<file path="src/rtl/muldiv_sequencer.sv">
// Multi-cycle unsigned WIDTHxWIDTH multiply (shift-add) and WIDTH/WIDTH divide
// (restoring) built around a single shared combinational adder. Results land in
// HI/LO and hold until the next accepted start.

// Shared 32-bit combinational adder; the sequencer time-multiplexes its operands.
module adder32 (
  input  logic [31:0] A,
  input  logic [31:0] B,
  output logic [31:0] Result
);
  assign Result = A + B;
endmodule

module muldiv_sequencer #(
  parameter int WIDTH = 32
) (
  input  logic             clock,
  input  logic             reset,
  input  logic             start,
  input  logic             op,
  input  logic [WIDTH-1:0] opA,
  input  logic [WIDTH-1:0] opB,
  output logic             busy,
  output logic             done,
  output logic             div_by_zero,
  output logic [WIDTH-1:0] HI,
  output logic [WIDTH-1:0] LO
);

  localparam int CNT_W = $clog2(WIDTH) + 1;

  typedef enum logic [1:0] {
    S_IDLE,
    S_PREP,
    S_RUN,
    S_DONE
  } state_t;

  state_t             r_state;
  state_t             w_next;
  logic               r_op;
  logic [WIDTH-1:0]   r_hi;
  logic [WIDTH-1:0]   r_lo;
  logic [WIDTH-1:0]   r_m;
  logic [WIDTH-1:0]   r_negb;
  logic [CNT_W-1:0]   r_cnt;
  logic               r_dbz;

  logic [WIDTH-1:0]   w_add_a;
  logic [WIDTH-1:0]   w_add_b;
  logic [WIDTH-1:0]   w_sum;
  logic [WIDTH-1:0]   w_rs;
  logic               w_carry;
  logic               w_ok;

  adder32 u_adder (
    .A      (w_add_a),
    .B      (w_add_b),
    .Result (w_sum)
  );

  // Partial remainder shifted left by one, pulling in the next dividend bit.
  assign w_rs = {r_hi[WIDTH-2:0], r_lo[WIDTH-1]};

  // Carry-out recovered from the operand and sum MSBs so the adder stays WIDTH bits.
  assign w_carry = (w_add_a[WIDTH-1] & w_add_b[WIDTH-1]) |
                   ((w_add_a[WIDTH-1] | w_add_b[WIDTH-1]) & ~w_sum[WIDTH-1]);

  // Subtraction succeeds if the shifted-out remainder bit was set or Rs >= divisor.
  assign w_ok = r_hi[WIDTH-1] | w_carry;

  // Adder operand muxing for the current state and operation.
  always_comb begin
    // NOTE: every always_comb output gets a default first so no path can infer a latch.
    w_add_a = '0;
    w_add_b = '0;
    unique case (r_state)
      S_PREP: begin
        if (r_op) begin
          w_add_a = ~r_m;
          w_add_b = WIDTH'(1);
        end
      end
      S_RUN: begin
        if (r_op) begin
          w_add_a = w_rs;
          w_add_b = r_negb;
        end else begin
          w_add_a = r_hi;
          w_add_b = r_lo[0] ? r_m : '0;
        end
      end
      default: ;
    endcase
  end

  // Next-state logic.
  always_comb begin
    w_next = r_state;
    unique case (r_state)
      S_IDLE: begin
        if (start) begin
          w_next = (op && (opB == '0)) ? S_DONE : S_PREP;
        end
      end
      S_PREP: w_next = S_RUN;
      S_RUN:  if (r_cnt == CNT_W'(1)) w_next = S_DONE;
      S_DONE: w_next = S_IDLE;
      default: w_next = S_IDLE;
    endcase
  end

  // State register.
  always_ff @(posedge clock or posedge reset) begin
    // NOTE: sequential state uses non-blocking assignments so all registers update together.
    if (reset) r_state <= S_IDLE;
    else       r_state <= w_next;
  end

  // Datapath registers: operand capture, negated divisor, iteration steps, counter.
  always_ff @(posedge clock or posedge reset) begin
    // NOTE: every datapath register is reset so an abandoned operation leaves no trace.
    if (reset) begin
      r_op   <= 1'b0;
      r_hi   <= '0;
      r_lo   <= '0;
      r_m    <= '0;
      r_negb <= '0;
      r_cnt  <= '0;
      r_dbz  <= 1'b0;
    end else begin
      unique case (r_state)
        S_IDLE: begin
          if (start) begin
            r_op  <= op;
            r_m   <= opB;
            r_dbz <= 1'b0;
            if (op && (opB == '0)) begin
              r_hi  <= opA;
              r_lo  <= '1;
              r_dbz <= 1'b1;
            end else begin
              r_hi <= '0;
              r_lo <= opA;
            end
          end
        end
        S_PREP: begin
          r_cnt <= CNT_W'(WIDTH);
          if (r_op) r_negb <= w_sum;
        end
        S_RUN: begin
          r_cnt <= r_cnt - CNT_W'(1);
          if (r_op) begin
            r_hi <= w_ok ? w_sum : w_rs;
            r_lo <= {r_lo[WIDTH-2:0], w_ok};
          end else begin
            r_hi <= {w_carry, w_sum[WIDTH-1:1]};
            r_lo <= {w_sum[0], r_lo[WIDTH-1:1]};
          end
        end
        default: ;
      endcase
    end
  end

  assign busy        = (r_state != S_IDLE);
  assign done        = (r_state == S_DONE);
  assign div_by_zero = r_dbz;
  assign HI          = r_hi;
  assign LO          = r_lo;

endmodule
</file>
<file path="config.mk">
export PLATFORM = asap7
export DESIGN_NAME = muldiv_sequencer
export DESIGN_NICKNAME = d
export VERILOG_FILES = /design/src/rtl/muldiv_sequencer.sv
export SDC_FILE = /design/constraint.sdc
export NUM_CORES = 1
export LEC_CHECK = 0
export BUFFER_PORTS_ARGS = -buffer_cell BUFx2_ASAP7_75t_R
export CAP_MARGIN = 20
export CORE_ASPECT_RATIO = 1.25
export CORE_UTILIZATION = 50
export CORNER = BC
export DETAILED_ROUTE_END_ITERATION = 12
export PLACE_DENSITY = 0.79
export SLEW_MARGIN = 20
export SYNTH_ARGS = -nofsm -noshare
export SYNTH_HDL_FRONTEND = slang
export SYNTH_SLANG_ARGS = --single-unit
</file>
<file path="constraint.sdc">
# times in ps, capacitances in fF
create_clock -name clock -period 870 [get_ports clock]
set_clock_uncertainty 15 [all_clocks]
set_input_delay 174 -clock clock [delete_from_list [all_inputs] [get_ports clock]]
set_output_delay 174 -clock clock [all_outputs]
set_load 1 [all_outputs]
</file>
== After elaboration in Yosys (flattened, before gate mapping) ==
Cells that the tools add are included.
Storage, ports and cells
  flip-flop bits (word level): 138
  bits of input ports: 68
  output and inout bits: 67
  word-level logic and storage cells: 55
Cells by class
  add/subtract/negate cells: 2
  eq/ne operators: 6
  muxes and demuxes: 22
  bitwise operators: 7
  reductions and logical operators: 10
Operators by type and width (count)
  two-way mux 32 bit: 11
  case mux 32 bit (2 select lines): 4
  adder 32 bit: 1
  zero test 32 bit: 1
  inverter 32 bit: 1
  case mux 6 bit (2 select lines): 1
  case mux 2 bit (4 select lines): 1
  AND reduction 2 bit: 4
  equality test 6 x 1 -> 1 bit (second input constant): 1
  two-way mux 2 bit: 3
  nonzero test 2 bit: 3
  subtractor 6 x 1 -> 6 bit (second input constant): 1
  equality test 2 bit (second input constant): 2
  != test 2 bit (second input constant): 2
  bitwise OR 1 bit: 3
  bitwise AND 1 bit: 2
  equality test 2 x 1 -> 1 bit (second input constant): 1
  zero test 2 bit: 1
  two-way mux 1 bit: 2
  logical AND 1 bit: 1
  inverter 1 bit: 1

== Depth between registers and ports, before layout ==
Gate-level depths: netlist (run 1).
  depth after elaboration: 11
  mapped depth: 24

== Hierarchy ==
From an unflattened synthesis (run 1), not the netlist that was laid out.
Second synthesis, totals
  cell total of the unflattened synthesis: 1261
  area total of the unflattened synthesis: 165.979 sq um
Modules (own cells, without submodules)
  muldiv_sequencer: times used 1, cells an instance 988, area an instance 133.728 sq um, sequential area each 52.313 sq um
  adder32: times used 1, cells an instance 273, area an instance 32.251 sq um, sequential area each 0.000 sq um

== Worst setup path after synthesis (run 1) ==
Ideal clock, no wire load.
  path type: register to register
  from: register r_state[1]
  to: register r_hi[10], in the netlist HI[10]
  arrival: 495.1 ps
  path slack: 344.6 ps
  stages on the path, launching flop included: 23
  buffers on the path: 3
  clock period less this slack: 525.4 ps
  cell sequence: DFFASRHQNx1 > INVx1 > NAND2x1 > BUFx2 > AOI21x1 > XOR2x2 > AND4x1 > AND3x1 > AO21x1 > AO221x1 > AOI21x1 > OA21x2 > INVx1 > MAJx2 > MAJx2 > FAx1 > AND2x2 > BUFx2 > BUFx2 > OA211x2 > AO21x1 > OA211x2 > AOI21x1
On the way
  longest elaborated chain between the ends: 10
  elaborated cells on any way between the ends: 18
  those cells by class: add/sub: 1; eq/ne: 3; mux: 5; bitwise: 6; reduce/logical: 3
Ends and longest elaborated chain
  from (decl): line 39  | state_t r_state;
  from (signal assigned): line 117  | else r_state <= w_next;
  equality test 2 bit / equality test 2 x 1 -> 1 bit (equally long branches): line 77, 132
  case mux 32 bit (2 select lines): line 77  | unique case (r_state)
  adder 32 bit: line 11  | assign Result = A + B;
  inverter 1 bit: line 67  | ((w_add_a[WIDTH-1] | w_add_b[WIDTH-1]) & ~w_sum[WIDTH-1]);
  bitwise AND 1 bit: line 67
  bitwise OR 1 bit: line 66  | assign w_carry = (w_add_a[WIDTH-1] & w_add_b[WIDTH-1]) |
  bitwise OR 1 bit: line 70  | assign w_ok = r_hi[WIDTH-1] | w_carry;
  two-way mux 32 bit: line 155  | r_hi <= w_ok ? w_sum : w_rs;
  two-way mux 32 bit: line 154  | if (r_op) begin
  case mux 32 bit (2 select lines): line 132  | unique case (r_state)
  to (signal assigned): line 139  | r_hi <= opA;
  to (signal assigned): line 155
  to (signal assigned): line 158  | r_hi <= {w_carry, w_sum[WIDTH-1:1]};
  to (decl): line 42  | logic [WIDTH-1:0] r_hi;
Several ways; a longest one is shown, not always the timed one.
A chain may end at the register's enable or synchronous reset.

== Worst setup path after layout (run 1) ==
  from: register r_state[1]
  to: register r_hi[1], in the netlist HI[1]
Same word-level chain as after synthesis.

==> results of run 1 <==
[where the power goes]
group	total, mW	switching [mW]	internal (mW)
sequential	0.571	0.141	0.430
clock	0.244	0.110	0.134
combinational	1.92	0.970	0.950
[cell families after synthesis]
family          Yosys count  share of synthesized area, %
xor+xnor                 57                         5.533
fa+ha+maj                28                         2.305
flops                   138                         31.56
compound gates          464                         30.53
buf+inv                 193                         7.098
other cells               1                       0.02639
simple gates            426                         22.95
[how the worst max path moves through the flow]
stage / to / depth (start not counted) / startpoint / slack, ps
6_report: HI[1]$_DFFE_PP0P_ / 20 / r_state[1]$_DFFE_PP0P_ / 111
2_1_floorplan: HI[10]$_DFFE_PP0P_ / 22 / r_state[1]$_DFFE_PP0P_ / 345
3_5_place_dp: HI[1]$_DFFE_PP0P_ / 20 / r_state[1]$_DFFE_PP0P_ / 140
4_1_cts: HI[1]$_DFFE_PP0P_ / 20 / r_state[1]$_DFFE_PP0P_ / 135
3_3_place_gp: HI[1]$_DFFE_PP0P_ / 20 / r_state[1]$_DFFE_PP0P_ / 145
5_1_grt: HI[3]$_DFFE_PP0P_ / 20 / r_state[1]$_DFFE_PP0P_ / 104
[layout make-up]
cell class | instances | area share [%]
multi-input cells | 975 | 54.85
flip-flops and latches | 138 | 28.20
repair buffers | 149 | 6.366
tie cells | 138 | 3.254
well taps | 150 | 2.358
inverters | 91 | 2.177
clock buffers | 20 | 2.106
clock inverters | 12 | 0.6838
[worst max-delay path: stages, from the launching register on]
cell,delay [ps]
DFFASRHQNx1,90
INVx1,72
NAND2x2,46
BUFx6f,32
AOI21x1,54
XNOR2x2,35
NOR2x1,13
AND2x2,20
AND3x1,18
INVx1,6
OA21x2,20
INVx1,8
MAJx2,18
MAJx2,20
FAx1,25
NAND2x1,77
AO21x1,28
NAND2x1,6
OA211x2,29
OR3x1,21
OA21x2,13
[registers in the layout (all words and copies together), names as in the netlist]
signal / flops
div_by_zero: 1
r_cnt: 6
HI: 32
r_m: 32
r_state: 2
LO: 32
r_negb: 32
r_op: 1
[metrics by stage]
step | instance area (sq um) | hold WS, ps | worst slack (ps) | instances | power (mW)
3_5_place_dp | 180.3 | 24.34 | 139.9 | 1641 | 2.459
5_1_grt | 185.5 | 26.67 | 103.7 | 1673 | 2.812
2_1_floorplan | 171.8 | 22.78 | 344.6 | 1444 | 2.225
4_1_cts | 185.5 | 24.80 | 135.5 | 1673 | 2.707
6_report | 185.5 | 25.08 | 111.0 | 1673 | 2.736
3_3_place_gp | 179.2 | 24.48 | 145.5 | 1636 | 2.437
[placed cells by master, fill, tap and decap left out, drive strengths merged]
cell type	count
BUF	169
NAND2	147
DFFASRHQN	138
TIEHI	138
OA21	133
AO21	118
INV	102
AND2	73
OR3	67
OA211	66
AOI21	56
AND3	42
NOR2	39
XNOR2	34
AO32	31
OR2	29
MAJ	26
AO221	24
XOR2	23
AND4	15
OAI21	13
OR4	7
AOI22	6
AOI211	5
OA22	4
OR5	3
OAI22	3
NAND3	3
AO211	2
FA	2
AO33	1
AO31	1
AOI221	1
AND5	1
CKINVDC	1
[routing by layer]
| metal | GRT usage [%] | part of all wire (%) | up-vias | routed length, um |
|---|---|---|---|---|
| M7 | 0 | 0 | - | 0 |
| M1 | - | - | 4859 | - |
| M5 | 2.780 | 2.4 | 0 | 102 |
| M6 | 0 | 0 | 0 | 0 |
| M4 | 3.294 | 13 | 115 | 548 |
| M2 | 28.38 | 34 | 7534 | 1418 |
| M3 | 24.97 | 51 | 1215 | 2126 |
==> flow_summary.toml, run 1 <==
[outcome]
status = "completed"

[sta]
max_freq_mhz = 1318
period_share_pct = 87.24
setup_viol = 0
fin_crit_ps = 759.0
rsz0062_at_grt = "false"
tightest_slew_ps = 235.9
timing.setup.tns_ps = 0
slew_headroom_pct = 26.27
finalHoldViolCount = 0
slew_violations = 0

[min_path]
holdCritStartpoint = "r_negb[31]$_DFFE_PP0P_"
hold_end = "r_negb[31]$_DFFE_PP0P_"
min_path_cells = 1
hold_class = "reg2reg"

[critical_path]
worstSetupPathType = "reg2reg"
cp-start-kind = "flop"
crit_fanout = 82
cp.arrival_ps = 802
r2r_end = "HI[1]$_DFFE_PP0P_"
critPathRequiredTime_ps = 913
regToRegSetupSlack_ps = 111
crit_path_end_kind = "flop"
r2r_start = "r_state[1]$_DFFE_PP0P_"
rr_worst_depth = 20

[drt]
drt_iter0_drc = 308
vias = 13720
routed_wl_um = 4195
avgRoutedWirePerCell_um = 2.507
drc = 0
drtPass1Iterations = 6
avgViaCountPerCell = 8.203
ant_nets = 0

[power]
cellPowerDensity_nw_per_um2 = 14750
p_leak_nw = 105.1
ir_drop_mv = 4.632

[flow_run]
drv_cap = 0

[placement]
gp_congestion = 0.5905
portBuffers = 134
hpwl_um = 3043

[synthesis]
synthFlopType = "DFFASRHQNx1"
async_flop_share_pct = 100.0
syn_area_sq_um = 165.8
yosys_warnings = 1
ys_ff_latch = 138
yosys-top-cells-area = "DFFASRHQNx1, OA21x2, NAND2x1"
synth_top_area_share_pct = 31.56
yosysTopAreaCell = "DFFASRHQNx1"
syn_inst = 1307
syn_area_per_cell_sq_um = 0.1268
synth_common_cells = "NAND2x1, DFFASRHQNx1, OA21x2, AO21x1, BUFx2"
synthMostInstantiatedCell = "NAND2x1"
ys_seq_area_share_pct = 31.56
yosysUniqueCellTypes = 42

[layout]
area_growth_pct = 11.91
layout-drive-gt1-share_pct = 37.95
fin_nets = 1580
multi_input_area_sq_um = 101.8
diodes = 0
n_fill_cell = 1681
register_area_sq_um = 52.31
fin_util_pct = 56.36

[global_route]
first_global_vias = 12060
track_usage_pct = 12.18
grt_max_degree = 83
gr-total-overflow = 0
grt_pass1_wl_um = 6462

[die]
die_y_um = 22.36
core_area_sq_um = 329.1
rows = 75
initial_core_util_pct = 50.36
io_pins = 135
die_x_um = 18.29
die-area_sq_um = 408.8

[cts]
cts.sink_count = 138
worst_setup_hold_path_clk_slew_ps = 12
cts_buffers = 17
clockBufferDepth = 2
clock_latency_ps = 66
cts_resized = 0
htreeDepth = 4
cts-root-buf = "BUFx4"
cts_setup_buffers = 0
cts_hold_buf = 0
tritoncts = "done"
(Power assumes the default switching activity.)
==> run 2: changes to the inputs <==
- CORE_UTILIZATION: 50 -> 60
- PLACE_DENSITY: 0.79 -> 0.91
==> flow_summary.toml, run 2 (synthesis results as in run 1) <==
[cts]
cts_setup_buffers = 0
cts_buffers = 17
clockBufferDepth = 2
clock_latency_ps = 65
worst_setup_hold_path_clk_slew_ps = 12
cts-root-buf = "BUFx4"
tritoncts = "done"
htreeDepth = 4
cts_hold_buf = 0
cts.sink_count = 138
cts_resized = 0

[sta]
finalHoldViolCount = 0
max_freq_mhz = 1303
rsz0062_at_grt = "false"
timing.setup.tns_ps = 0
slew_violations = 0
whs_ps = 25.96
tightest_slew_ps = 217.3
fin_crit_ps = 767.2
setup_viol = 0
period_share_pct = 88.18
slew_headroom_pct = 32.11

[min_path]
min_path_cells = 1
hold_class = "reg2reg"
hold_end = "r_negb[31]$_DFFE_PP0P_"
holdCritStartpoint = "r_negb[31]$_DFFE_PP0P_"

[critical_path]
r2r_start = "r_state[1]$_DFFE_PP0P_"
crit_fanout = 72
crit_path_end_kind = "flop"
regToRegSetupSlack_ps = 103
rr_worst_depth = 20
worstSetupPathType = "reg2reg"
cp.arrival_ps = 801
critPathRequiredTime_ps = 904
r2r_end = "HI[7]$_DFFE_PP0P_"
cp-start-kind = "flop"

[die]
initial_core_util_pct = 61.02
io_pins = 135
die_y_um = 20.58
rows = 68
die-area_sq_um = 347.2
die_x_um = 16.87
core_area_sq_um = 271.7

[global_route]
grt_use_m3_pct = 30.52
grtUsagem4_pct = 3.778
grt_pass1_wl_um = 6517
first_global_vias = 12160
track_usage_pct = 14.68
use_m2_pct = 32.04
grt_busiest_layer = "M2"
grt_max_degree = 84
gr-total-overflow = 0

[drt]
drc = 0
routed_wl_um = 4284
avgRoutedWirePerCell_um = 2.582
vias = 13840
drtPass1Iterations = 4
routed-wl-m4_um = 639
drt_iter0_drc = 531
routed-wl-m3_um = 2189
ant_nets = 0
avgViaCountPerCell = 8.340
routedLengthm2_um = 1219

[layout]
fin_util_pct = 68.37
area_growth_pct = 12.05
final_cell_mix = "NAND2x1, DFFASRHQNx1, TIEHIx1"
final_cells = 1659
fin_nets = 1581
final_common_cell = "NAND2x1"
diodes = 0
layout-drive-gt1-share_pct = 37.95

[placement]
gp_congestion = 0.6489
place_inst = 1626
hpwl_um = 3113
portBuffers = 134

[flow_run]
drv_cap = 0

[power]
ir_drop_mv = 4.638
cellPowerDensity_nw_per_um2 = 14830
p_leak_nw = 105.3
power_mw = 2.754

[outcome]
status = "completed"
-- run 2: layout make-up --
cell class                 instances  area (sq um)
clock inverter                    11         1.458
sequential                       138         52.31
fill                            1276         85.92
inverter                          91         4.039
multi-input combinational        975         101.8
tie                              138         6.036
tap                              136         3.966
clock buffer                      20         4.010
timing repair buffer             150         12.16
-- run 2: how the worst max path moves through the flow --
stage                                      start                  to  slack (ps)  depth (start not counted)
after floorplan           r_state[1]$_DFFE_PP0P_  HI[10]$_DFFE_PP0P_         345                         22
final                     r_state[1]$_DFFE_PP0P_   HI[7]$_DFFE_PP0P_         103                         20
after detailed placement  r_state[1]$_DFFE_PP0P_   HI[7]$_DFFE_PP0P_         131                         20
after global placement    r_state[1]$_DFFE_PP0P_   HI[3]$_DFFE_PP0P_         142                         21
after CTS                 r_state[1]$_DFFE_PP0P_   HI[7]$_DFFE_PP0P_         128                         20
after global routing      r_state[1]$_DFFE_PP0P_   HI[7]$_DFFE_PP0P_          89                         20
-- run 2: routing by layer --
layer | part of all wire (%) | up-vias
M3 | 51 | 1421
M4 | 15 | 183
M5 | 5.5 | 6
M2 | 28 | 7364
M6 | 0.023 | 2
M1 | - | 4860
M7 | 0 | -
-- run 2: power breakdown --
group | internal (mW) | leakage, nW | switching (mW)
combinational | 0.956 | 84.2 | 0.974
sequential | 0.430 | 16.4 | 0.146
clock | 0.138 | 4.61 | 0.110
total | 1.52 | 105 | 1.23
-- run 2: critical path, cell delays in order (launching register included) --
cell and delay [ps]:
DFFASRHQNx1 88, INVx1 69, AND2x2 86, BUFx6f 37, NAND3x1 9, OA211x2 31, OA211x2 31, AND3x1 13
AO21x1 17, AO221x1 30, AOI21x1 14, OA21x2 21, INVx1 7, MAJx2 20, MAJx2 22, FAx1 32
NAND2x1 64, OA211x2 47, AOI21x1 10, AO221x1 23, OA21x2 16
-- run 2: per-stage QoR --
step | cell area, sq um | setup slack (ps)
final | 185.7 | 102.8
after global routing | 185.7 | 89.32
after CTS | 185.2 | 127.8
after detailed placement | 179.7 | 131.5
after global placement | 179.0 | 141.7
after floorplan | 171.8 | 344.6
==> run 3: changes to the inputs <==
- ABC_AREA: not set -> 1
- PLACE_DENSITY: 0.91 -> 0.9
==> flow_summary.toml, run 3 <==
[critical_path]
critPathSlowestCell = "NOR2x1"
crit_path_end_kind = "flop"
slowest_delay_ps = 62
crit_top_cell = "NAND2x1"
r2r_start = "r_op$_DFFE_PP0P_"
worstPathCellList = "BUFx6f -> BUFx16f -> NAND2x1 -> OA21x2 -> OAI21x1 -> XOR2x2 -> NAND2x1 -> NOR2x2 -> AND3x1 -> NAND3x1 -> NAND2x1 -> AO21x1 -> FAx1 -> AND2x2 -> NOR2x1 -> INVx1 -> NAND2x1 -> AO221x1 -> AOI22x1"
crit_fanout = 67
crit_start = "r_op$_DFFE_PP0P_"
critPathRequiredTime_ps = 902
cp.arrival_ps = 782
cp-start-kind = "flop"
worstSetupPathType = "reg2reg"

[layout]
final_common_cell = "NAND2x1"
final_cell_mix = "NAND2x1, INVx1, AO21x1"
fin_nets = 1821
diodes = 0
layout-drive-gt1-share_pct = 24.62
fin_util_pct = 67.74
area_growth_pct = 10.83
final_cells = 1907

[drt]
avgRoutedWirePerCell_um = 2.349
avgViaCountPerCell = 7.765
drc = 0
routedLengthm2_um = 1423
routed-wl-m4_um = 620
routed_wl_um = 4480
drtPass1Iterations = 4
vias = 14810
ant_nets = 0
routed-wl-m3_um = 2271
drt_iter0_drc = 314

[sta]
tightest_slew_ps = 206.6
fin_crit_ps = 750.5
fin_ws_ps = 119.5
rsz0062_at_grt = "false"
finalHoldViolCount = 0
max_freq_mhz = 1332
setup_viol = 0
timing.setup.tns_ps = 0
slew_headroom_pct = 35.44
period_share_pct = 86.27
slew_violations = 0

[synthesis]
syn_area_per_cell_sq_um = 0.1217
async_flop_share_pct = 100.0
yosysTopAreaCell = "DFFASRHQNx1"
ys_ff_latch = 138
syn_inst = 1534
yosysUniqueCellTypes = 43
synthFlopType = "DFFASRHQNx1"
yosys_warnings = 1
yosys-top-cells-area = "DFFASRHQNx1, NAND2x1, AO21x1"
synthMostInstantiatedCell = "NAND2x1"
ys_seq_area_share_pct = 28.02
syn_area_sq_um = 186.7
synth_top_area_share_pct = 28.02
synth_common_cells = "NAND2x1, INVx1, AO21x1, DFFASRHQNx1, NOR2x1"

[cts]
cts_setup_buffers = 0
clock_latency_ps = 64
clockBufferDepth = 2
cts_resized = 0
cts.sink_count = 138
worst_setup_hold_path_clk_slew_ps = 12
cts_buffers = 17
cts_hold_buf = 0
htreeDepth = 4
cts-root-buf = "BUFx4"
tritoncts = "done"

[die]
die_y_um = 21.72
initial_core_util_pct = 61.12
rows = 72
die-area_sq_um = 386.1
core_area_sq_um = 305.5
die_x_um = 17.78
io_pins = 135

[global_route]
gr-total-overflow = 0
track_usage_pct = 13.78
first_global_vias = 13200
grt_pass1_wl_um = 6903
grt_max_degree = 131

[power]
power_mw = 2.616
pwr-share-comb_pct = 68.5
p_seq_share_pct = 21.5
p_leak_nw = 111.5
cellPowerDensity_nw_per_um2 = 12640
clkPwrFrac_pct = 10.0
switching_share_pct = 48.89
p_int_mw = 1.337
ir_drop_mv = 4.360
switching_power_mw = 1.279

[min_path]
hold_class = "reg2reg"
holdCritStartpoint = "LO[8]$_DFFE_PP0P_"

[outcome]
status = "completed"

[placement]
gp_congestion = 0.6046
dp_slack_ps = 158.4
place_inst = 1873
hpwl_um = 3398
portBuffers = 134

[flow_run]
drv_cap = 0
-- run 3: cell count changes in the layout (fill, tap and decap cells not counted), sizes merged, moves of 28 or more --
cell | before | now
OA211 | 66 | 2
AO21 | 118 | 165
INV | 100 | 214
OAI21 | 13 | 89
NAND2 | 147 | 214
NOR2 | 39 | 144
AND3 | 42 | 14
OA21 | 133 | 83
AOI22 | 6 | 48
AOI21 | 56 | 110
OR3 | 67 | 1
-- run 3: logic make-up after synthesis --
group / after synthesis / share of synthesized area [%]
xor+xnor: 63 / 5.443
buf+inv: 294 / 9.090
fa+ha+maj: 3 / 0.2889
other cells: 1 / 0.02343
simple gates: 492 / 24.77
compound gates: 543 / 32.36
flops: 138 / 28.02
-- run 3: final timing paths --
| path | to | slack (ps) | cells after the start |
|---|---|---|---|
| max | HI[5]$_DFFE_PP0P_ | 119 | 19 |
| max reg2reg | HI[5]$_DFFE_PP0P_ | 119 | 19 |
| max in group asynchronous | HI[9]$_DFFE_PP0P_ | 611 | 3 |
| min reg2reg | LO[8]$_DFFE_PP0P_ | 25 | 1 |
| min in group asynchronous | LO[3]$_DFFE_PP0P_ | 105 | 2 |
| min | LO[8]$_DFFE_PP0P_ | 25 | 1 |
-- run 3: critical path: cells and delay by family, from the launching register on --
kind / cells / cell delay [ps]
and+or+nand+nor: 9 / 257
xor gates and xnor gates: 1 / 35
adders and majority gates: 1 / 61
DFF: 1 / 59
AOI/OAI and AO/OA: 5 / 91
buffers and inverters: 3 / 121
-- run 3: metrics by stage --
step	instance area [sq um]	hold slack (ps)
2_1_floorplan	192.7	23.27
3_3_place_gp	200.2	24.03
3_5_place_dp	200.6	24.40
4_1_cts	206.0	24.91
5_1_grt	206.9	25.83
6_report	206.9	24.98
-- run 3: area by class of cell --
type	instances	area (sq um)
well taps	144	4.199
clock buffers	24	4.768
clock inverters	7	0.6269
tie cells	138	6.036
multi-input cells	1101	117.5
fillers	1438	98.56
inverters	207	9.331
flip-flops and latches	138	52.31
repair buffers	148	12.10
-- run 3: power groups by stage --
stage / Sequential, mW / Clock, mW / Combinational (mW)
after floorplan: 0.531 / 0 / 1.57
after global placement: 0.561 / 0 / 1.74
after detailed placement: 0.563 / 0 / 1.75
after CTS: 0.560 / 0.261 / 1.76
after global routing: 0.568 / 0.268 / 1.85
final: 0.563 / 0.260 / 1.79
-- run 3: per-layer routing --
metal / track usage [%] / share of wire [%]
M2: 31.90 / 32
M3: 28.57 / 51
M4: 2.634 / 14
M5: 4.019 / 3.5
M6: 0 / 0.089
M7: 0 / 0
